This run uses the IHP SG13G2 PDK with a modified .lib file. The gates' delay, capacitance and power values were changed, so the results differ from those of the original IHP SG13G2. The other PDK files (.lef, .gds, wire RC) are unchanged.

==> config.mk <==
export PLATFORM = ihp-sg13g2
export DESIGN_NAME = mem_arbiter_flat
export DESIGN_NICKNAME = d
export VERILOG_FILES = /design/src/rtl/mem_arbiter_pkg.sv /design/src/rtl/mem_arbiter_if.sv /design/src/rtl/mem_arbiter_rr_arbiter2.sv /design/src/rtl/mem_arbiter.sv /design/src/flat_wrapper.sv
export SDC_FILE = /design/constraint.sdc
export NUM_CORES = 1
export LEC_CHECK = 0
export ABC_AREA = 0
export BUFFER_PORTS_ARGS = -buffer_cell sg13g2_buf_1
export CORE_AREA = 18 18 448 451
export DETAILED_ROUTE_END_ITERATION = 8
export DIE_AREA = 0 0 466 469
export GPL_ROUTABILITY_DRIVEN = 0
export GPL_TIMING_DRIVEN = 0
export LIB_FILES = /design/modified/sg13g2_stdcell_typ_1p20V_25C.lib
export PLACE_DENSITY_LB_ADDON = 0.08
export SETUP_SLACK_MARGIN = 0.02
export SYNTH_ARGS = -nofsm -noshare
export SYNTH_HDL_FRONTEND = slang
export SYNTH_SLANG_ARGS = --single-unit
==> constraint.sdc <==
create_clock -name clk -period 1.73 [get_ports clk]
set_input_delay 0.2595 -clock clk [delete_from_list [all_inputs] [get_ports clk]]
set_output_delay 0.2595 -clock clk [all_outputs]
set_load 0.01 [all_outputs]
==> src/rtl/mem_arbiter_pkg.sv <==
// Shared memory-port definitions: state codes, requester ids and bus widths.
// Imported by the arbiter and by both cache controllers.
package mem_arbiter_pkg;

    localparam int ADDR_W  = 28;
    localparam int BLOCK_W = 256;

    localparam logic [1:0] IDLE   = 2'b00;
    localparam logic [1:0] I_BUSY = 2'b01;
    localparam logic [1:0] D_BUSY = 2'b10;

    typedef enum logic {
        REQ_I = 1'b0,
        REQ_D = 1'b1
    } req_id_t;

    function automatic logic [1:0] busy_state(input req_id_t id);
        return (id == REQ_D) ? D_BUSY : I_BUSY;
    endfunction

endpackage

==> src/rtl/mem_arbiter_if.sv <==
// I-cache, D-cache and memory-side signals of the shared 256-bit port.
// slave = arbiter view, master = the caches plus memory around it.
interface mem_arbiter_if
    import mem_arbiter_pkg::*;
#(
    parameter int AW = ADDR_W,
    parameter int BW = BLOCK_W
) ();
    logic [AW-1:0] i_mem_addr;
    logic          i_mem_valid;
    logic [BW-1:0] i_mem_rd;
    logic          i_mem_ready;

    logic [AW-1:0] d_mem_addr;
    logic [BW-1:0] d_mem_wr;
    logic          d_mem_rw;
    logic          d_mem_valid;
    logic [BW-1:0] d_mem_rd;
    logic          d_mem_ready;

    logic [AW-1:0] mem_addr;
    logic [BW-1:0] mem_wr;
    logic          mem_rw;
    logic          mem_valid;
    logic [BW-1:0] mem_rd;
    logic          mem_ready;

    modport slave (
        input  i_mem_addr, i_mem_valid,
        output i_mem_rd, i_mem_ready,
        input  d_mem_addr, d_mem_wr, d_mem_rw, d_mem_valid,
        output d_mem_rd, d_mem_ready,
        output mem_addr, mem_wr, mem_rw, mem_valid,
        input  mem_rd, mem_ready
    );

    modport master (
        output i_mem_addr, i_mem_valid,
        input  i_mem_rd, i_mem_ready,
        output d_mem_addr, d_mem_wr, d_mem_rw, d_mem_valid,
        input  d_mem_rd, d_mem_ready,
        input  mem_addr, mem_wr, mem_rw, mem_valid,
        output mem_rd, mem_ready
    );
endinterface

==> src/rtl/mem_arbiter_rr_arbiter2.sv <==
// Two-way round-robin pick between I and D requests; purely combinational.
// No backpressure of its own: the caller only samples the pick when the port is free.
module mem_arbiter_rr_arbiter2
    import mem_arbiter_pkg::*;
(
    input  logic    req_i_vld,
    input  logic    req_d_vld,
    input  req_id_t last_grant,
    output logic    gnt_vld,
    output req_id_t gnt_id
);

    always_comb begin
        gnt_vld = req_i_vld | req_d_vld;
        gnt_id  = REQ_I;
        if (req_i_vld && req_d_vld) begin
            // Tie goes to whoever did not finish the previous transaction.
            if (last_grant == REQ_D) gnt_id = REQ_I;
            else                     gnt_id = REQ_D;
        end else if (req_d_vld) begin
            gnt_id = REQ_D;
        end
    end

endmodule

==> src/rtl/mem_arbiter.sv <==
// Round-robin owner of the shared memory port; grant visible one cycle after request.
// Owner holds the port until mem_ready, then one idle turnaround cycle; timeout is flag-only.
module mem_arbiter
    import mem_arbiter_pkg::*;
#(
    parameter int ADDR_WIDTH = ADDR_W,
    parameter int BLOCK_SIZE = BLOCK_W,
    parameter int TIMEOUT    = 1023
) (
    input  logic          clk,
    input  logic          rst_n,
    mem_arbiter_if.slave  bus,
    output logic          grant_d,
    output logic          bus_timeout
);

    localparam int              CNT_W   = $clog2(TIMEOUT + 1);
    localparam logic [CNT_W-1:0] CNT_MAX = CNT_W'(TIMEOUT);

    typedef struct packed {
        logic [ADDR_WIDTH-1:0] addr;
        logic [BLOCK_SIZE-1:0] wr;
        logic                  rw;
        logic                  valid;
    } mem_req_t;

    logic [1:0]       state_q, state_d;
    req_id_t          last_grant_q, last_grant_d;
    logic [CNT_W-1:0] tmo_cnt_q, tmo_cnt_d;
    logic             bus_timeout_q, bus_timeout_d;

    logic     pick_vld;
    req_id_t  pick_id;
    logic     busy;
    logic     owner_valid;
    mem_req_t mem_req;

    mem_arbiter_rr_arbiter2 u_rr_arbiter2 (
        .req_i_vld  (bus.i_mem_valid),
        .req_d_vld  (bus.d_mem_valid),
        .last_grant (last_grant_q),
        .gnt_vld    (pick_vld),
        .gnt_id     (pick_id)
    );

    assign busy = (state_q == I_BUSY) || (state_q == D_BUSY);

    always_comb begin
        owner_valid = 1'b0;
        if (state_q == I_BUSY) owner_valid = bus.i_mem_valid;
        if (state_q == D_BUSY) owner_valid = bus.d_mem_valid;
    end

    always_comb begin
        state_d      = state_q;
        last_grant_d = last_grant_q;
        case (state_q)
            IDLE: begin
                if (pick_vld) state_d = busy_state(pick_id);
            end
            I_BUSY, D_BUSY: begin
                if (bus.mem_ready) begin
                    state_d      = IDLE;
                    last_grant_d = (state_q == D_BUSY) ? REQ_D : REQ_I;
                end else if (!owner_valid) begin
                    // Withdrawn request: release the port without counting it as a turn.
                    state_d = IDLE;
                end
            end
            default: state_d = IDLE;
        endcase
    end

    always_comb begin
        tmo_cnt_d = '0;
        if (busy && !bus.mem_ready) begin
            tmo_cnt_d = (tmo_cnt_q == CNT_MAX) ? tmo_cnt_q : tmo_cnt_q + 1'b1;
        end
        bus_timeout_d = bus_timeout_q | (tmo_cnt_d == CNT_MAX);
    end

    always_ff @(posedge clk or negedge rst_n) begin
        if (!rst_n) begin
            state_q       <= IDLE;
            last_grant_q  <= REQ_D;
            tmo_cnt_q     <= '0;
            bus_timeout_q <= 1'b0;
        end else begin
            state_q       <= state_d;
            last_grant_q  <= last_grant_d;
            tmo_cnt_q     <= tmo_cnt_d;
            bus_timeout_q <= bus_timeout_d;
        end
    end

    // Memory side follows the owner combinationally; the I-cache only ever reads.
    always_comb begin
        mem_req = '0;
        case (state_q)
            I_BUSY: begin
                mem_req.addr  = bus.i_mem_addr;
                mem_req.valid = bus.i_mem_valid;
            end
            D_BUSY: begin
                mem_req.addr  = bus.d_mem_addr;
                mem_req.wr    = bus.d_mem_wr;
                mem_req.rw    = bus.d_mem_rw;
                mem_req.valid = bus.d_mem_valid;
            end
            default: mem_req = '0;
        endcase
    end

    assign bus.mem_addr  = mem_req.addr;
    assign bus.mem_wr    = mem_req.wr;
    assign bus.mem_rw    = mem_req.rw;
    assign bus.mem_valid = mem_req.valid;

    assign bus.i_mem_ready = bus.mem_ready & (state_q == I_BUSY);
    assign bus.d_mem_ready = bus.mem_ready & (state_q == D_BUSY);
    assign bus.i_mem_rd    = (state_q == I_BUSY) ? bus.mem_rd : '0;
    assign bus.d_mem_rd    = (state_q == D_BUSY) ? bus.mem_rd : '0;

    assign grant_d     = (state_q == D_BUSY);
    assign bus_timeout = bus_timeout_q;

endmodule

==> src/flat_wrapper.sv <==
// flat-port wrapper written by rule: the top's interface ports become plain ports
module mem_arbiter_flat import mem_arbiter_pkg::*;
#(
    parameter int ADDR_WIDTH = ADDR_W,
    parameter int BLOCK_SIZE = BLOCK_W,
    parameter int TIMEOUT    = 1023
)
  (clk, rst_n, grant_d, bus_timeout, bus_i_mem_addr, bus_i_mem_valid, bus_i_mem_rd, bus_i_mem_ready, bus_d_mem_addr, bus_d_mem_wr, bus_d_mem_rw, bus_d_mem_valid, bus_d_mem_rd, bus_d_mem_ready, bus_mem_addr, bus_mem_wr, bus_mem_rw, bus_mem_valid, bus_mem_rd, bus_mem_ready);
  mem_arbiter_if bus_i ();
  input  logic clk;
  input  logic rst_n;
  output logic grant_d;
  output logic bus_timeout;
  input wire logic [$bits(bus_i.i_mem_addr)-1:0] bus_i_mem_addr;
  input wire logic [$bits(bus_i.i_mem_valid)-1:0] bus_i_mem_valid;
  output wire logic [$bits(bus_i.i_mem_rd)-1:0] bus_i_mem_rd;
  output wire logic [$bits(bus_i.i_mem_ready)-1:0] bus_i_mem_ready;
  input wire logic [$bits(bus_i.d_mem_addr)-1:0] bus_d_mem_addr;
  input wire logic [$bits(bus_i.d_mem_wr)-1:0] bus_d_mem_wr;
  input wire logic [$bits(bus_i.d_mem_rw)-1:0] bus_d_mem_rw;
  input wire logic [$bits(bus_i.d_mem_valid)-1:0] bus_d_mem_valid;
  output wire logic [$bits(bus_i.d_mem_rd)-1:0] bus_d_mem_rd;
  output wire logic [$bits(bus_i.d_mem_ready)-1:0] bus_d_mem_ready;
  output wire logic [$bits(bus_i.mem_addr)-1:0] bus_mem_addr;
  output wire logic [$bits(bus_i.mem_wr)-1:0] bus_mem_wr;
  output wire logic [$bits(bus_i.mem_rw)-1:0] bus_mem_rw;
  output wire logic [$bits(bus_i.mem_valid)-1:0] bus_mem_valid;
  input wire logic [$bits(bus_i.mem_rd)-1:0] bus_mem_rd;
  input wire logic [$bits(bus_i.mem_ready)-1:0] bus_mem_ready;
  assign bus_i.i_mem_addr = bus_i_mem_addr;
  assign bus_i.i_mem_valid = bus_i_mem_valid;
  assign bus_i_mem_rd = bus_i.i_mem_rd;
  assign bus_i_mem_ready = bus_i.i_mem_ready;
  assign bus_i.d_mem_addr = bus_d_mem_addr;
  assign bus_i.d_mem_wr = bus_d_mem_wr;
  assign bus_i.d_mem_rw = bus_d_mem_rw;
  assign bus_i.d_mem_valid = bus_d_mem_valid;
  assign bus_d_mem_rd = bus_i.d_mem_rd;
  assign bus_d_mem_ready = bus_i.d_mem_ready;
  assign bus_mem_addr = bus_i.mem_addr;
  assign bus_mem_wr = bus_i.mem_wr;
  assign bus_mem_rw = bus_i.mem_rw;
  assign bus_mem_valid = bus_i.mem_valid;
  assign bus_i.mem_rd = bus_mem_rd;
  assign bus_i.mem_ready = bus_mem_ready;
  mem_arbiter #(.ADDR_WIDTH(ADDR_WIDTH), .BLOCK_SIZE(BLOCK_SIZE), .TIMEOUT(TIMEOUT)) u_core (.clk(clk), .rst_n(rst_n), .bus(bus_i), .grant_d(grant_d), .bus_timeout(bus_timeout));
endmodule
==> ihp-sg13g2_excerpts/config.mk <==
# Some lines of ihp-sg13g2/config.mk
# A value set with ?= is a default, which the design's own settings replace.
export DONT_USE_CELLS += \
sg13g2_lgcp_1 \
sg13g2_sighold \
sg13g2_slgcp_1 \
sg13g2_dfrbp_2
export CORE_MARGIN ?= 17.5
export PLACE_DENSITY ?= 0.65
export MIN_ROUTING_LAYER    ?= Metal2
export MAX_ROUTING_LAYER    ?= Metal5
==> ihp-sg13g2_excerpts/tech.lef <==
# Some lines of ihp-sg13g2/lef/sg13g2_tech.lef
LAYER Metal1
  TYPE ROUTING ;
  DIRECTION HORIZONTAL ;
  PITCH 0.42 ;
  WIDTH 0.16 ;
END Metal1
LAYER Metal2
  TYPE ROUTING ;
  DIRECTION VERTICAL ;
  PITCH 0.48 ;
  WIDTH 0.20 ;
END Metal2
LAYER Metal3
  TYPE ROUTING ;
  DIRECTION HORIZONTAL ;
  PITCH 0.42 ;
  WIDTH 0.20 ;
END Metal3
LAYER Metal4
  TYPE ROUTING ;
  DIRECTION VERTICAL ;
  PITCH 0.48 ;
  WIDTH 0.20 ;
END Metal4
LAYER Metal5
  TYPE ROUTING ;
  DIRECTION HORIZONTAL ;
  PITCH 0.42 ;
  WIDTH 0.20 ;
END Metal5
# Some lines of ihp-sg13g2/lef/sg13g2_stdcell.lef
SITE CoreSite
  CLASS CORE ;
  SIZE 0.48 BY 3.78 ;
END CoreSite
==> ihp-sg13g2_excerpts/setRC.tcl <==
# Some lines of ihp-sg13g2/setRC.tcl
# kohm/um and pF/um, for estimates until the routed wires are extracted.
set_layer_rc -layer Metal2 -resistance 2.53519E-03 -capacitance 1.69121E-04
set_layer_rc -layer Metal3 -resistance 1.54329E-03 -capacitance 1.82832E-04
set_layer_rc -layer Metal4 -resistance 6.31424E-04 -capacitance 1.66454E-04
set_layer_rc -layer Metal5 -resistance 6.84051E-04 -capacitance 8.57431E-05
set_wire_rc -signal -resistance 2.07259E-03 -capacitance 1.73072E-04
set_wire_rc -clock -resistance 2.48603E-03 -capacitance 1.44812E-04
==> ihp-sg13g2_excerpts/modified/cells.lib <==
/* modified .lib (not the original values) */
/* Excerpt of the modified library that the flow read. Cells: for some kinds of gate, the type with
   the most total area after synthesis of the first run. Some cells of the worst setup path after
   synthesis of the first run are included. Delay tables are given for some arcs of that path, cut
   to the rows and columns near its slews and loads. Further tables are examples, with their first
   few index points only. Other cells, attributes and tables are omitted. */
/* /design/modified/sg13g2_stdcell_typ_1p20V_25C.lib (modified) */
library (sg13g2_stdcell_typ_1p20V_25C) {
  delay_model : table_lookup;
  capacitive_load_unit (1,pf);
  leakage_power_unit : "1pW";
  time_unit : "1ns";
  voltage_unit : "1V";
  input_threshold_pct_fall : 50;
  input_threshold_pct_rise : 50;
  nom_voltage : 1.2;
  output_threshold_pct_fall : 50;
  output_threshold_pct_rise : 50;
  slew_lower_threshold_pct_fall : 20;
  slew_lower_threshold_pct_rise : 20;
  slew_upper_threshold_pct_fall : 80;
  slew_upper_threshold_pct_rise : 80;
  power_lut_template (POWER_7x7ds1) {
    variable_1 : input_transition_time;
    variable_2 : total_output_net_capacitance;
  }
  lu_table_template (TIMING_DELAY_7x7ds1) {
    variable_1 : input_net_transition;
    variable_2 : total_output_net_capacitance;
  }
  power_lut_template (passive_POWER_7x1ds1) {
    variable_1 : input_transition_time;
  }
  cell (sg13g2_a22oi_1) {
    area : 10.8486;
    cell_leakage_power : 76.3758;
    pin (Y) {
      direction : "output";
      function : "!((A1*A2)+(B1*B2))";
      timing () {
        related_pin : "A1";
        timing_sense : negative_unate;
        timing_type : combinational;
        cell_rise (TIMING_DELAY_7x7ds1) {
          index_1 ("0.0186, 0.0966, 0.174");
          index_2 ("0.001, 0.0234");
          values ( \
            "0.0746239, 0.256059", \
            "0.113199, 0.302021", \
            "0.136138, 0.340279" \
          );
        }
      }
    }
    pin (A1) {
      direction : "input";
      capacitance : 0.00341397;
      rise_capacitance : 0.00338863;
      fall_capacitance : 0.00343932;
    }
    pin (A2) {
      direction : "input";
      capacitance : 0.00340526;
      rise_capacitance : 0.00346177;
      fall_capacitance : 0.00334876;
    }
    pin (B1) {
      direction : "input";
      capacitance : 0.00334166;
      rise_capacitance : 0.00349256;
      fall_capacitance : 0.00319077;
    }
    pin (B2) {
      direction : "input";
      capacitance : 0.00331693;
      rise_capacitance : 0.00338667;
      fall_capacitance : 0.0032472;
    }
  }
  cell (sg13g2_and2_1) {
    area : 9.072;
    cell_leakage_power : 119.721;
    pin (X) {
      direction : "output";
      function : "(A*B)";
      timing () {
        related_pin : "B";
        timing_sense : positive_unate;
        timing_type : combinational;
        cell_rise (TIMING_DELAY_7x7ds1) {
          index_1 ("0.0186, 0.0966");
          index_2 ("0.001, 0.0234, 0.039");
          values ( \
            "0.105588, 0.208163, 0.273113", \
            "0.151655, 0.255407, 0.320439" \
          );
        }
      }
      internal_power () {
        related_pin : "B";
        rise_power (POWER_7x7ds1) {
          index_1 ("0.0186, 0.0966, 0.174");
          index_2 ("0.001, 0.0234");
          values ( \
            "0.0147006, 0.0154578", \
            "0.0142368, 0.0149146", \
            "0.0141523, 0.0147173" \
          );
        }
      }
    }
    pin (A) {
      direction : "input";
      capacitance : 0.00274596;
      rise_capacitance : 0.00274792;
      fall_capacitance : 0.002744;
    }
    pin (B) {
      direction : "input";
      capacitance : 0.00273901;
      rise_capacitance : 0.00279666;
      fall_capacitance : 0.00268136;
    }
  }
  cell (sg13g2_buf_2) {
    area : 9.072;
    cell_leakage_power : 161.575;
    pin (X) {
      direction : "output";
      function : "A";
      timing () {
        related_pin : "A";
        timing_sense : positive_unate;
        timing_type : combinational;
        cell_rise (TIMING_DELAY_7x7ds1) {
          index_1 ("0.0186, 0.0966, 0.174");
          index_2 ("0.001, 0.0468, 0.078");
          values ( \
            "0.0510222, 0.114844, 0.15467", \
            "0.0850926, 0.149898, 0.18968", \
            "0.107137, 0.17329, 0.213134" \
          );
        }
      }
      internal_power () {
        related_pin : "A";
        rise_power (POWER_7x7ds1) {
          index_1 ("0.0186, 0.0966");
          index_2 ("0.001, 0.0468, 0.078");
          values ( \
            "0.010005, 0.0110203, 0.0110368", \
            "0.00973227, 0.0104899, 0.0107403" \
          );
        }
      }
    }
    pin (A) {
      direction : "input";
      capacitance : 0.00314311;
      rise_capacitance : 0.0031956;
      fall_capacitance : 0.00309062;
    }
  }
  cell (sg13g2_buf_4) {
    area : 14.5152;
    pin (X) {
      direction : "output";
      function : "A";
      timing () {
        related_pin : "A";
        timing_sense : positive_unate;
        timing_type : combinational;
        cell_rise (TIMING_DELAY_7x7ds1) {
          index_1 ("0.0186, 0.0966");
          index_2 ("0.001, 0.0936");
          values ( \
            "0.0644851, 0.13329", \
            "0.102431, 0.172312" \
          );
        }
      }
    }
    pin (A) {
      direction : "input";
      capacitance : 0.00444258;
      rise_capacitance : 0.00463104;
      fall_capacitance : 0.00425413;
    }
  }
  cell (sg13g2_buf_8) {
    area : 23.5872;
    pin (X) {
      direction : "output";
      function : "A";
      timing () {
        related_pin : "A";
        timing_sense : positive_unate;
        timing_type : combinational;
        cell_rise (TIMING_DELAY_7x7ds1) {
          index_1 ("0.0186, 0.0966");
          index_2 ("0.001, 0.1872, 0.312");
          values ( \
            "0.0508421, 0.117127, 0.157046", \
            "0.0852474, 0.152602, 0.192386" \
          );
        }
      }
    }
    pin (A) {
      direction : "input";
      capacitance : 0.0102789;
      rise_capacitance : 0.0104506;
      fall_capacitance : 0.0101073;
    }
  }
  cell (sg13g2_dfrbpq_1) {
    area : 48.9888;
    cell_leakage_power : 270.573;
    pin (Q) {
      direction : "output";
      function : "IQ";
      timing () {
        related_pin : "CLK";
        timing_sense : non_unate;
        timing_type : rising_edge;
        cell_rise (TIMING_DELAY_7x7ds1) {
          index_1 ("0.0186, 0.0966, 0.174");
          index_2 ("0.001, 0.0234");
          values ( \
            "0.140681, 0.1994", \
            "0.174495, 0.233732", \
            "0.197597, 0.256725" \
          );
        }
      }
    }
    pin (CLK) {
      direction : "input";
      capacitance : 0.00318513;
      rise_capacitance : 0.00341475;
      fall_capacitance : 0.00291724;
      internal_power () {
        rise_power (passive_POWER_7x1ds1) {
          index_1 ("0.0186, 0.0966, 0.174");
          values ( \
            "0.0138085, 0.0133256, 0.0133586" \
          );
        }
      }
    }
    pin (D) {
      direction : "input";
      capacitance : 0.00163256;
      rise_capacitance : 0.00162096;
      fall_capacitance : 0.00164418;
    }
    pin (RESET_B) {
      direction : "input";
      capacitance : 0.00584966;
      rise_capacitance : 0.00586108;
      fall_capacitance : 0.00584014;
    }
    ff (IQ,IQN) {
      clear : "RESET_B'";
      clocked_on : "CLK";
      next_state : "D";
    }
  }
  cell (sg13g2_inv_1) {
    area : 5.4432;
    cell_leakage_power : 72.4537;
    pin (Y) {
      direction : "output";
      function : "!(A)";
      timing () {
        related_pin : "A";
        timing_sense : negative_unate;
        timing_type : combinational;
        cell_rise (TIMING_DELAY_7x7ds1) {
          index_1 ("0.0186, 0.0966");
          index_2 ("0.001, 0.0234, 0.039");
          values ( \
            "0.0335205, 0.138382, 0.208863", \
            "0.0649284, 0.207628, 0.280917" \
          );
        }
      }
    }
    pin (A) {
      direction : "input";
      capacitance : 0.00326889;
      rise_capacitance : 0.00332789;
      fall_capacitance : 0.00320991;
    }
  }
  cell (sg13g2_nand3_1) {
    area : 9.072;
    cell_leakage_power : 75.8508;
    pin (Y) {
      direction : "output";
      function : "!(A*B*C)";
      timing () {
        related_pin : "A";
        timing_sense : negative_unate;
        timing_type : combinational;
        cell_rise (TIMING_DELAY_7x7ds1) {
          index_1 ("0.0186, 0.0966");
          index_2 ("0.001, 0.0234");
          values ( \
            "0.02485, 0.0867056", \
            "0.0478154, 0.128397" \
          );
        }
      }
    }
    pin (A) {
      direction : "input";
      capacitance : 0.00403168;
      rise_capacitance : 0.00408204;
      fall_capacitance : 0.00398132;
    }
    pin (B) {
      direction : "input";
      capacitance : 0.00421329;
      rise_capacitance : 0.00436087;
      fall_capacitance : 0.0040657;
    }
    pin (C) {
      direction : "input";
      capacitance : 0.00417084;
      rise_capacitance : 0.00434035;
      fall_capacitance : 0.00400133;
    }
  }
  cell (sg13g2_nor2b_1) {
    area : 9.072;
    pin (Y) {
      direction : "output";
      function : "!(A+!B_N)";
      timing () {
        related_pin : "B_N";
        timing_sense : positive_unate;
        timing_type : combinational;
        cell_rise (TIMING_DELAY_7x7ds1) {
          index_1 ("0.0186, 0.0966, 0.174");
          index_2 ("0.001, 0.0234");
          values ( \
            "0.061107, 0.172719", \
            "0.0896146, 0.201437", \
            "0.107941, 0.219917" \
          );
        }
      }
    }
    pin (A) {
      direction : "input";
      capacitance : 0.00295271;
      rise_capacitance : 0.00302735;
      fall_capacitance : 0.00287808;
    }
    pin (B_N) {
      direction : "input";
      capacitance : 0.00228859;
      rise_capacitance : 0.00231909;
      fall_capacitance : 0.0022581;
    }
  }
  cell (sg13g2_nor3_1) {
    area : 9.072;
    cell_leakage_power : 73.2148;
    pin (Y) {
      direction : "output";
      function : "!(A+B+C)";
    }
    pin (A) {
      direction : "input";
      capacitance : 0.00304109;
      rise_capacitance : 0.00299983;
      fall_capacitance : 0.00308234;
    }
    pin (B) {
      direction : "input";
      capacitance : 0.00305248;
      rise_capacitance : 0.00304278;
      fall_capacitance : 0.0030622;
    }
    pin (C) {
      direction : "input";
      capacitance : 0.00292775;
      rise_capacitance : 0.00300594;
      fall_capacitance : 0.00284955;
    }
  }
  cell (sg13g2_o21ai_1) {
    area : 9.072;
    cell_leakage_power : 131.706;
    pin (Y) {
      direction : "output";
      function : "!((A1+A2)*B1)";
      timing () {
        related_pin : "A1";
        timing_sense : negative_unate;
        timing_type : combinational;
        cell_rise (TIMING_DELAY_7x7ds1) {
          index_1 ("0.0186, 0.0966, 0.174");
          index_2 ("0.001, 0.0234, 0.039");
          values ( \
            "0.101599, 0.339913, 0.503096", \
            "0.144929, 0.389169, 0.552781", \
            "0.173104, 0.431323, 0.595534" \
          );
        }
      }
    }
    pin (A1) {
      direction : "input";
      capacitance : 0.00397843;
      rise_capacitance : 0.00408773;
      fall_capacitance : 0.00386913;
    }
    pin (A2) {
      direction : "input";
      capacitance : 0.00394191;
      rise_capacitance : 0.0041625;
      fall_capacitance : 0.00372132;
    }
    pin (B1) {
      direction : "input";
      capacitance : 0.00378736;
      rise_capacitance : 0.00389355;
      fall_capacitance : 0.00368118;
    }
  }
  cell (sg13g2_xnor2_1) {
    area : 14.5152;
    cell_leakage_power : 165.552;
    pin (Y) {
      direction : "output";
      function : "!(A^B)";
      timing () {
        related_pin : "A";
        timing_sense : non_unate;
        timing_type : combinational;
        cell_rise (TIMING_DELAY_7x7ds1) {
          index_1 ("0.0186, 0.0966");
          index_2 ("0.001, 0.0234, 0.039");
          values ( \
            "0.0641874, 0.21997, 0.326089", \
            "0.0966866, 0.257928, 0.364477" \
          );
        }
      }
    }
    pin (A) {
      direction : "input";
      capacitance : 0.0053407;
      rise_capacitance : 0.00537223;
      fall_capacitance : 0.00530917;
    }
    pin (B) {
      direction : "input";
      capacitance : 0.00483389;
      rise_capacitance : 0.00485413;
      fall_capacitance : 0.00481366;
    }
  }
}
Results with the modified .lib:
# Cells and area after synthesis of the first run, for the excerpt's cell types
# synth_cell_usage
lib_cell	n	area_um2
and2_1	772	7003.6
buf_2	86	780.2
dfrbpq_1	14	685.8
a22oi_1	30	325.5
inv_1	33	179.6
buf_4	4	58.1
nand3_1	5	45.4
nor3_1	4	36.3
xnor2_1	2	29.0
nor2b_1	3	27.2
buf_8	1	23.6
o21ai_1	2	18.1
types not in the excerpt (11)	35	364.7
total	991	9577.1

# Cell delays on the worst setup path before layout of the first run
# OpenSTA, ideal clock, no wires.
# synth_path_start
kind	reg-to-output
launch_clk_at_ns	0.0000
# synth_path_arcs
lib_cell	pins	edge_in_out	in_slew_ns	output_load_pF	arc_delay_ns
dfrbpq_1	CLK -> Q	rise -> rise	0.0000	0.0183	0.1779
nor2b_1	B_N -> Y	rise -> rise	0.0753	0.0032	0.0928
buf_2	A -> X	rise -> rise	0.0420	0.0209	0.0891
buf_8	A -> X	rise -> rise	0.0495	0.0365	0.0772
buf_4	A -> X	rise -> rise	0.0299	0.0325	0.0934
buf_2	A -> X	rise -> rise	0.0449	0.0280	0.1003
and2_1	B -> X	rise -> rise	0.0619	0.0100	0.1726
# synth_capture
t_arrival_ns	0.8034
t_required_ns	1.4705
setup_slack_ns	0.6671

Results with the modified .lib:
==> results_dict.tcl, run 1 <==
set metrics [dict create \
    outcome "finished, final reports clean" \
    dpl.cell_count 2461 \
    yosys.area.top_type "and2_1" \
    fin_util_pct 11.42 \
    synth_top_area_share_pct 73.13 \
    syn-num-nets 1565 \
    grt_setup_unrepaired "true" \
    dieArea_um2 218600 \
    drtPass1Iterations 4 \
    synthMuxAreaShare_pct 0 \
    syn_area_per_cell_um2 9.665 \
    vias 12813 \
    tap_cells 0 \
    clk_path_buf_depth 2 \
    synth-xor-area-share_pct 0.4547 \
    grt.total_usage_pct 9.807 \
    p_per_area_nw_per_um2 368.2 \
    ys_ff_latch 14 \
    p_total_mw 7.785 \
    drive_above_1_share_pct 9.817 \
    path_clk_slew_ns 0.02 \
    critical_path_class "register to output pin" \
    synth_comb_area_leader "simple AND/OR/NAND/NOR gates" \
    tightestPinTransition_ns 0.2898 \
    fin_area_um2 21140 \
    h-tree-depth 1 \
    syn_area_um2 9578 \
    grt_first_pass_wirelength_um 206000 \
    fin_hold_ws_ns 0.3057 \
    critical_path.startpoint_type "register" \
    dpl.hpwl_um 167000 \
    synth_ff_type "dfrbpq_1" \
    wl_metal3_um 80210 \
    cts_sinks 14 \
    report.final.slew_viol_count 0 \
    crit_arrival_ns 1.37 \
    initial_utilization_pct 5.174 \
    metal4_length_um 4402 \
    drv_fanout 0 \
    grt_pass1_vias 13286 \
    die_w_um 466 \
    final_nets 3041 \
    initialDrtViolationCount 744 \
    max-cap-violations 0 \
    io_buffer_count 1375 \
    row_count 114 \
    relSlewSlack_pct 88.44 \
    yosys.area_share.simple_pct 76.10 \
    hp-class "register to register" \
    synth_compound_area_share_pct 4.952 \
    hold_viol 0 \
    antenna_found_initial 48 \
    syn_to_final_growth_pct 120.7 \
    ios 1376 \
    wirelength_um 174000 \
    die_y_um 469 \
    worst_setup_path_end_kind "output pin" \
    grt_max_degree 9 \
    required_ns 1.47 \
    drtAntennaViolNets 0 \
    core-area_um2 185100 \
    skew_ns 0.002120 \
    grt-ovfl-total 0 \
    synthDistinctLibCells 23 \
    crit_fanout 8 \
    cts_made_buffers 3 \
    wire_per_inst_um 70.35 \
    setup_slack_ns 0.1028 \
    synth.top_cells.by_count "and2_1 (772), buf_2 (86), inv_1 (33)" \
    timing.fmax_ghz 0.6146 \
    stdcell_count 2473 \
    tns_ns 0 \
    clkLatencyLatePin_ns 0.12 \
    yosys_warnings 1 \
    dpl-instance-area_um2 20250 \
    post-route-period-util_pct 94.06 \
    place_ws_ns -0.8163 \
    ctsRootBufferMaster "buf_16" \
    vias_per_cell 5.181 \
    netlist_instances 991 \
    synthTopCellsByArea "and2_1 (73%), buf_2 (8.1%), dfrbpq_1 (7.2%)" \
    finalCriticalPeriod_ns 1.627 \
    seq_area_frac_synth_pct 7.161 \
    fillers 14649 \
    ir_drop_mv 2.816 \
    power.static_leakage_nw 9474 \
    routed.top_layer "Metal5" \
    wl_metal2_um 88920 \
    drcViolationCount 0 \
    synth.most_common_cell "and2_1" \
    finalSetupViolCount 0 \
    cts_tree "built" \
]
-- layout by cell type (no fill, tap or decap), drive strengths merged --
cell type and count:
a21oi 10, and4 7, nor3 4, antennanp 8
xor2 1, a22oi 30, nand2b 1, dfrbpq 14
and2 772, xnor2 2, nand4 1, nand3 5
nand2 3, inv 33, nor2b 3, and3 2
nor2 1, a221oi 1, buf 1571, o21ai 2
a21o 2
-- sequential cells by signal, indices dropped and copies added (netlist names) --
register / cells
u_core.bus_timeout: 1
u_core.last_grant_q: 1
u_core.state_q: 2
u_core.tmo_cnt_q: 10
-- cell families (layout without fill, tap and decap cells) --
| kind of cell | count (synthesis) | after routing |
|---|---|---|
| xor gates and xnor gates | 3 | 3 |
| DFF | 14 | 14 |
| AOI/OAI and AO/OA | 45 | 45 |
| buffers and inverters | 130 | 1604 |
| other | 0 | 8 |
| and+or+nand+nor | 799 | 799 |
-- timing repair --
item                                    4_1_cts  5_1_grt
pin swaps                                    12       16
gates resized for setup                     122       86
hold endpoints to repair                      0        0
endpoints found under the setup margin      641      365
hold buffers                                  0        0
setup buffers                                 0        1
-- routing by layer --
metal	global-route usage (%)	vias up
Metal5	0	-
Metal4	0.4502	64
Metal3	16.15	374
Metal2	23.27	6441
Metal1	-	5934
-- where the power goes --
part           total, mW  switching (mW)  internal [mW]
Combinational       6.78            3.74           3.05
Clock              0.383           0.113          0.261
Sequential         0.618          0.0221          0.596
Total               7.78            3.87           3.90
-- layout make-up --
cell class,count,area (µm²),share of cell area (%)
timing repair buffer,1471,11190,52.94
multi-input combinational,847,7876,37.25
buffer,97,1025,4.849
sequential,14,689.5,3.261
inverter,33,179.6,0.8496
clock buffer,3,136.1,0.6436
antenna,8,43.55,0.2060
-- final timing paths --
kind / from / end / slack, ns / cells after the start
min in group asynchronous: rst_n / u_core.tmo_cnt_q[1] / 0.51 / 2
worst max register to register: u_core.tmo_cnt_q[0] / u_core.tmo_cnt_q[5] / 0.50 / 5
worst min register to register: u_core.last_grant_q / u_core.state_q[0] / 0.31 / 1
worst max-delay path: u_core.state_q[1] / bus_d_mem_rd[234] / 0.10 / 9
max in group asynchronous: rst_n / u_core.last_grant_q / 1.10 / 2
worst min-delay path: u_core.last_grant_q / u_core.state_q[0] / 0.31 / 1
-- worst max-delay path, cell delays in order, from the launching register on --
cell and delay, ns:
dfrbpq_2 0.19, nor2b_2 0.11, buf_8 0.08, buf_8 0.07, buf_8 0.08, buf_4 0.10
buf_2 0.09, buf_1 0.16, and2_1 0.25, buf_1 0.11
Note: power is estimated with default switching activity, not from simulation.
==> inputs of run 2 (changes only) <==
- BUFFER_PORTS_ARGS: -buffer_cell sg13g2_buf_1 -> not set
- CORE_AREA: 18 18 448 451 -> 18 18 449 452
- DIE_AREA: 0 0 466 469 -> 0 0 467 470
- DONT_BUFFER_PORTS: not set -> 1
Results with the modified .lib:
==> results_dict.tcl, run 2 (synthesis results as in run 1) <==
set metrics [dict create \
    drv_fanout 1 \
    grt_max_degree 15 \
    p_per_area_nw_per_um2 561.2 \
    worst_setup_path_end_kind "output pin" \
    required_ns 1.47 \
    clkLatencyLatePin_ns 0.11 \
    final_common_cell "and2_1" \
    largest-register "u_core.tmo_cnt_q" \
    finalCriticalPeriod_ns 1.620 \
    tns_ns 0 \
    clk_path_buf_depth 2 \
    crit_arrival_ns 1.36 \
    largest_registers "u_core.tmo_cnt_q (10), u_core.state_q (2)" \
    critical_path.startpoint_type "register" \
    cts_tree "built" \
    die_y_um 470 \
    drive_above_1_share_pct 28.89 \
    finalSetupViolCount 0 \
    max-cap-violations 0 \
    drtPass1Iterations 4 \
    report.final.slew_viol_count 0 \
    row_count 114 \
    initialDrtViolationCount 853 \
    fin_area_um2 11470 \
    die_w_um 467 \
    grt_pass1_vias 7858 \
    crit_fanout 8 \
    wire_per_inst_um 144.0 \
    dpl-instance-area_um2 10160 \
    critPathSlowestCell "and2_2" \
    cts_setup_buffers 0 \
    p_total_mw 6.436 \
    antenna_found_initial 44 \
    place_ws_ns -0.8851 \
    relSlewSlack_pct 83.85 \
    cts_sinks 14 \
    crit_chain "nor2b_1 -> buf_4 -> buf_2 -> buf_2 -> buf_4 -> buf_4 -> and2_2" \
    cp_slowest_stage_delay_ns 0.29 \
    timing.fmax_ghz 0.6174 \
    critical_path_class "register to output pin" \
    violations "max-fanout violations" \
    grt.total_usage_pct 9.089 \
    wirelength_um 164000 \
    ios 1376 \
    drtAntennaViolNets 0 \
    reg2reg_depth 6 \
    grt_setup_unrepaired "false" \
    initial_utilization_pct 5.162 \
    final_nets 1663 \
    ctsRootBufferMaster "buf_16" \
    tightestPinTransition_ns 0.4050 \
    vias_per_cell 7.342 \
    io_buffer_count 0 \
    hp-class "input port to asynchronous set/reset pin" \
    skew_ns 0.001164 \
    dpl.hpwl_um 158300 \
    core-area_um2 185500 \
    ir_drop_mv 2.807 \
    hold_viol 0 \
    path_clk_slew_ns 0.02 \
    vias 8362 \
    post-route-period-util_pct 93.63 \
    grt_first_pass_wirelength_um 183800 \
    setup_slack_ns 0.1103 \
    power.static_leakage_nw 10110 \
    cts_made_buffers 3 \
    largest_reg_flops 10 \
    drcViolationCount 0 \
    tap_cells 0 \
    grt-ovfl-total 0 \
    layout_common_cells "and2_1 (613), and2_2 (159), buf_2 (106)" \
    dieArea_um2 219500 \
    fin_hold_ws_ns 0.2325 \
    syn_to_final_growth_pct 19.72 \
    outcome "finished, violations left" \
    fillers 14435 \
    cpMostUsedCell "buf_4" \
    h-tree-depth 1 \
]
-- run 2: cell types whose count changed in the layout (fill, tap and decap cells not counted), sizes merged --
cell       before  now
buf          1571  193
antennanp       8   52
-- run 2: where the power goes --
| part | internal [mW] | switching (mW) |
|---|---|---|
| logic | 2.28 | 3.16 |
| registers | 0.595 | 0.0223 |
| clock network | 0.261 | 0.110 |
-- run 2: critical path, delay by kind of cell, from the launching register on --
family                 cells  cell delay, ns
flip-flops                 1            0.20
buffers and inverters      5            0.65
AND/OR/NAND/NOR            2            0.40
-- run 2: final timing paths --
path	from	to	slack, ns
max	u_core.state_q[0]	bus_i_mem_rd[123]	0.11
min	rst_n	u_core.tmo_cnt_q[0]	0.23
max reg2reg	u_core.state_q[0]	u_core.tmo_cnt_q[4]	0.41
min in group clk	bus_i_mem_valid	u_core.state_q[0]	0.26
max in group asynchronous	rst_n	u_core.last_grant_q	1.47
min reg2reg	u_core.tmo_cnt_q[5]	u_core.tmo_cnt_q[5]	0.32
-- run 2: area by class of cell --
class                           count  area (µm²)  share of cell area [%]
Antenna cell                       52       283.0                   2.468
Buffer                             97        1078                   9.399
Clock buffer                        3       136.1                   1.187
Inverter                           33       185.1                   1.614
Multi-Input combinational cell    847        8099                   70.63
Sequential cell                    14       687.7                   5.997
Timing Repair Buffer               93       997.9                   8.703
-- run 2: through the flow --
step | utilization [%] | cells
floorplan | - | 991
finish | 6.180 | 1139
global placement | 5.162 | 991
CTS | 5.806 | 1074
global route | 6.113 | 1116
detailed placement | 5.475 | 1071
-- run 2: routing by layer --
layer / GRT usage (%) / wire [µm]
Metal2: 20.30 / 78950
Metal3: 15.11 / 76400
Metal4: 1.354 / 7667
Metal5: 0.1115 / 990
-- run 2: repair_timing --
| item | CTS | global route |
|---|---|---|
| pin swaps | 27 | 35 |
| gates resized for setup | 184 | 90 |
| endpoints found under the setup margin | 578 | 322 |
| hold buffers | 0 | 0 |
==> inputs of run 3 (changes only) <==
- CTS_CLUSTER_SIZE: not set -> 6
- REMOVE_ABC_BUFFERS: not set -> 1
Results with the modified .lib:
==> results_dict.tcl, run 3 (synthesis results as in run 1) <==
set metrics [dict create \
    outcome "finished, final reports clean" \
    skew_ns 0.0009912 \
    setup_slack_ns 0.08787 \
    p_sw_share_pct 50.13 \
    grt_pass1_vias 7664 \
    power.static_leakage_nw 10110 \
    r2r_start "u_core.state_q[1]" \
    p_total_mw 6.181 \
    power.internal_mw 3.072 \
    drtAntennaViolNets 0 \
    ios 1376 \
    post-route-period-util_pct 94.92 \
    r2r_slack_ns 0.26 \
    crit_buf_inv 6 \
    place_ws_ns -0.9296 \
    pwr-share-seq_pct 10.0 \
    r2r-end "u_core.bus_timeout" \
    path_clk_slew_ns 0.02 \
    drv_fanout 0 \
    cp_slowest_stage_delay_ns 0.36 \
    finalCriticalPeriod_ns 1.642 \
    hold_viol 0 \
    initialDrtViolationCount 999 \
    grt_max_degree 15 \
    drtPass1Iterations 9 \
    drive_above_1_share_pct 16.79 \
    grt_setup_unrepaired "true" \
    relSlewSlack_pct 79.91 \
    cpMostUsedCell "buf_16" \
    vias_per_cell 7.797 \
    finalSetupViolCount 0 \
    wl_metal3_um 71660 \
    crit_family "buffers and inverters" \
    die_w_um 467 \
    io_buffer_count 0 \
    dieArea_um2 219500 \
    crit_chain "nor2b_2 -> buf_8 -> buf_16 -> buf_16 -> buf_16 -> buf_1 -> buf_1 -> and2_1" \
    combPwrFrac_pct 83.8 \
    grt_first_pass_wirelength_um 173900 \
    largest-register "u_core.tmo_cnt_q" \
    crit_fanout 8 \
    wirelength_um 155900 \
    row_count 114 \
    worstSetupStartpoint "u_core.state_q[1]" \
    critical_path_class "register to output pin" \
    die_y_um 470 \
    vias 8460 \
    initial_utilization_pct 5.162 \
    crit_arrival_ns 1.38 \
    antenna_found_initial 15 \
    clkLatencyLatePin_ns 0.11 \
    fin_util_pct 6.000 \
    grt.total_usage_pct 8.573 \
    wl_metal2_um 76180 \
    largest_reg_flops 10 \
    clk_path_buf_depth 2 \
    reg2reg_depth 8 \
    tightestPinTransition_ns 0.5037 \
    cts_sinks 14 \
    final_nets 1642 \
    final_common_cell "and2_1" \
    cts_tree "built" \
    timing.fmax_ghz 0.6090 \
    max-cap-violations 0 \
    largest_registers "u_core.tmo_cnt_q (10), u_core.state_q (2)" \
    wire_per_inst_um 143.6 \
    dpl.hpwl_um 149400 \
    hp-class "input port to asynchronous set/reset pin" \
    core-area_um2 185500 \
    switching_power_mw 3.098 \
    grt-ovfl-total 0 \
    pwr-share-clk_pct 6.2 \
    critical_path.startpoint_type "register" \
    cts_made_buffers 3 \
    metal4_length_um 5874 \
    tap_cells 0 \
    required_ns 1.47 \
    worst_setup_path_end_kind "output pin" \
    p_per_area_nw_per_um2 555.3 \
    report.final.slew_viol_count 0 \
    syn_to_final_growth_pct 16.21 \
    critPathSlowestCell "and2_1" \
    drcViolationCount 0 \
    h-tree-depth 1 \
    ir_drop_mv 3.820 \
    layout_common_cells "and2_1 (696), buf_1 (90), and2_2 (76)" \
    ctsRootBufferMaster "buf_16" \
]
run 3: cell types whose count changed in the layout (fill, tap and decap cells not counted), sizes merged:
cell	change
antennanp	-33
buf	-21
run 3: metrics by stage:
stage,setup TNS (ns),hold WS [ns],instances,cell area (µm²)
after global routing,-0.2332,0.2371,1066,11030
after detailed placement,-131.41,0.3107,1043,9754
after global placement,-8737.47,0.3160,894,8673
after floorplan,-5222.59,0.2757,894,8673
final,0,0.2337,1085,11130
after CTS,-0.6368,0.2372,1059,10710
run 3: worst max path at each step:
stage                         end  slack (ns)  cells past startpoint
6_report          bus_mem_wr[254]        0.09                      8
5_1_grt           bus_mem_addr[5]       -0.08                      7
4_1_cts           bus_mem_addr[5]       -0.08                      8
3_5_place_dp      bus_mem_addr[5]       -0.93                      8
3_3_place_gp   u_core.bus_timeout      -16.35                      3
2_1_floorplan  u_core.bus_timeout       -9.51                      3
run 3: layout make-up:
cell class | instances | area [µm²]
antenna | 19 | 103.4
inverter | 33 | 232.2
multi-input combinational | 847 | 7953
fill | 14542 | 174400
sequential | 14 | 689.5
timing repair buffer | 169 | 2018
clock buffer | 3 | 136.1
run 3: worst reg2reg max path, delay by kind of cell, from the launching register on:
family	cells	stage delay [ns]
simple gates	1	0.11
flops	1	0.18
buf+inv	5	0.72
compound gates	2	0.35
run 3: timing repair:
item,in CTS,in global routing
resized for setup,167,74
setup endpoints to repair,782,224
setup buffers,14,9
hold buffers,0,0
pin swaps,23,26
run 3: power groups by stage:
stage / registers (mW) / logic [mW] / clock network (mW)
after floorplan: 0.607 / 3.81 / 0
after global placement: 0.595 / 3.83 / 0
after detailed placement: 0.618 / 4.61 / 0
after CTS: 0.616 / 5.09 / 0.380
after global routing: 0.620 / 5.50 / 0.395
final: 0.616 / 5.18 / 0.386
run 3: routing by layer:
layer	part of all wire (%)	global-route usage, %
Metal2	49	19.59
Metal3	46	14.13
Metal4	3.8	0.8420
Metal5	1.4	0.2261
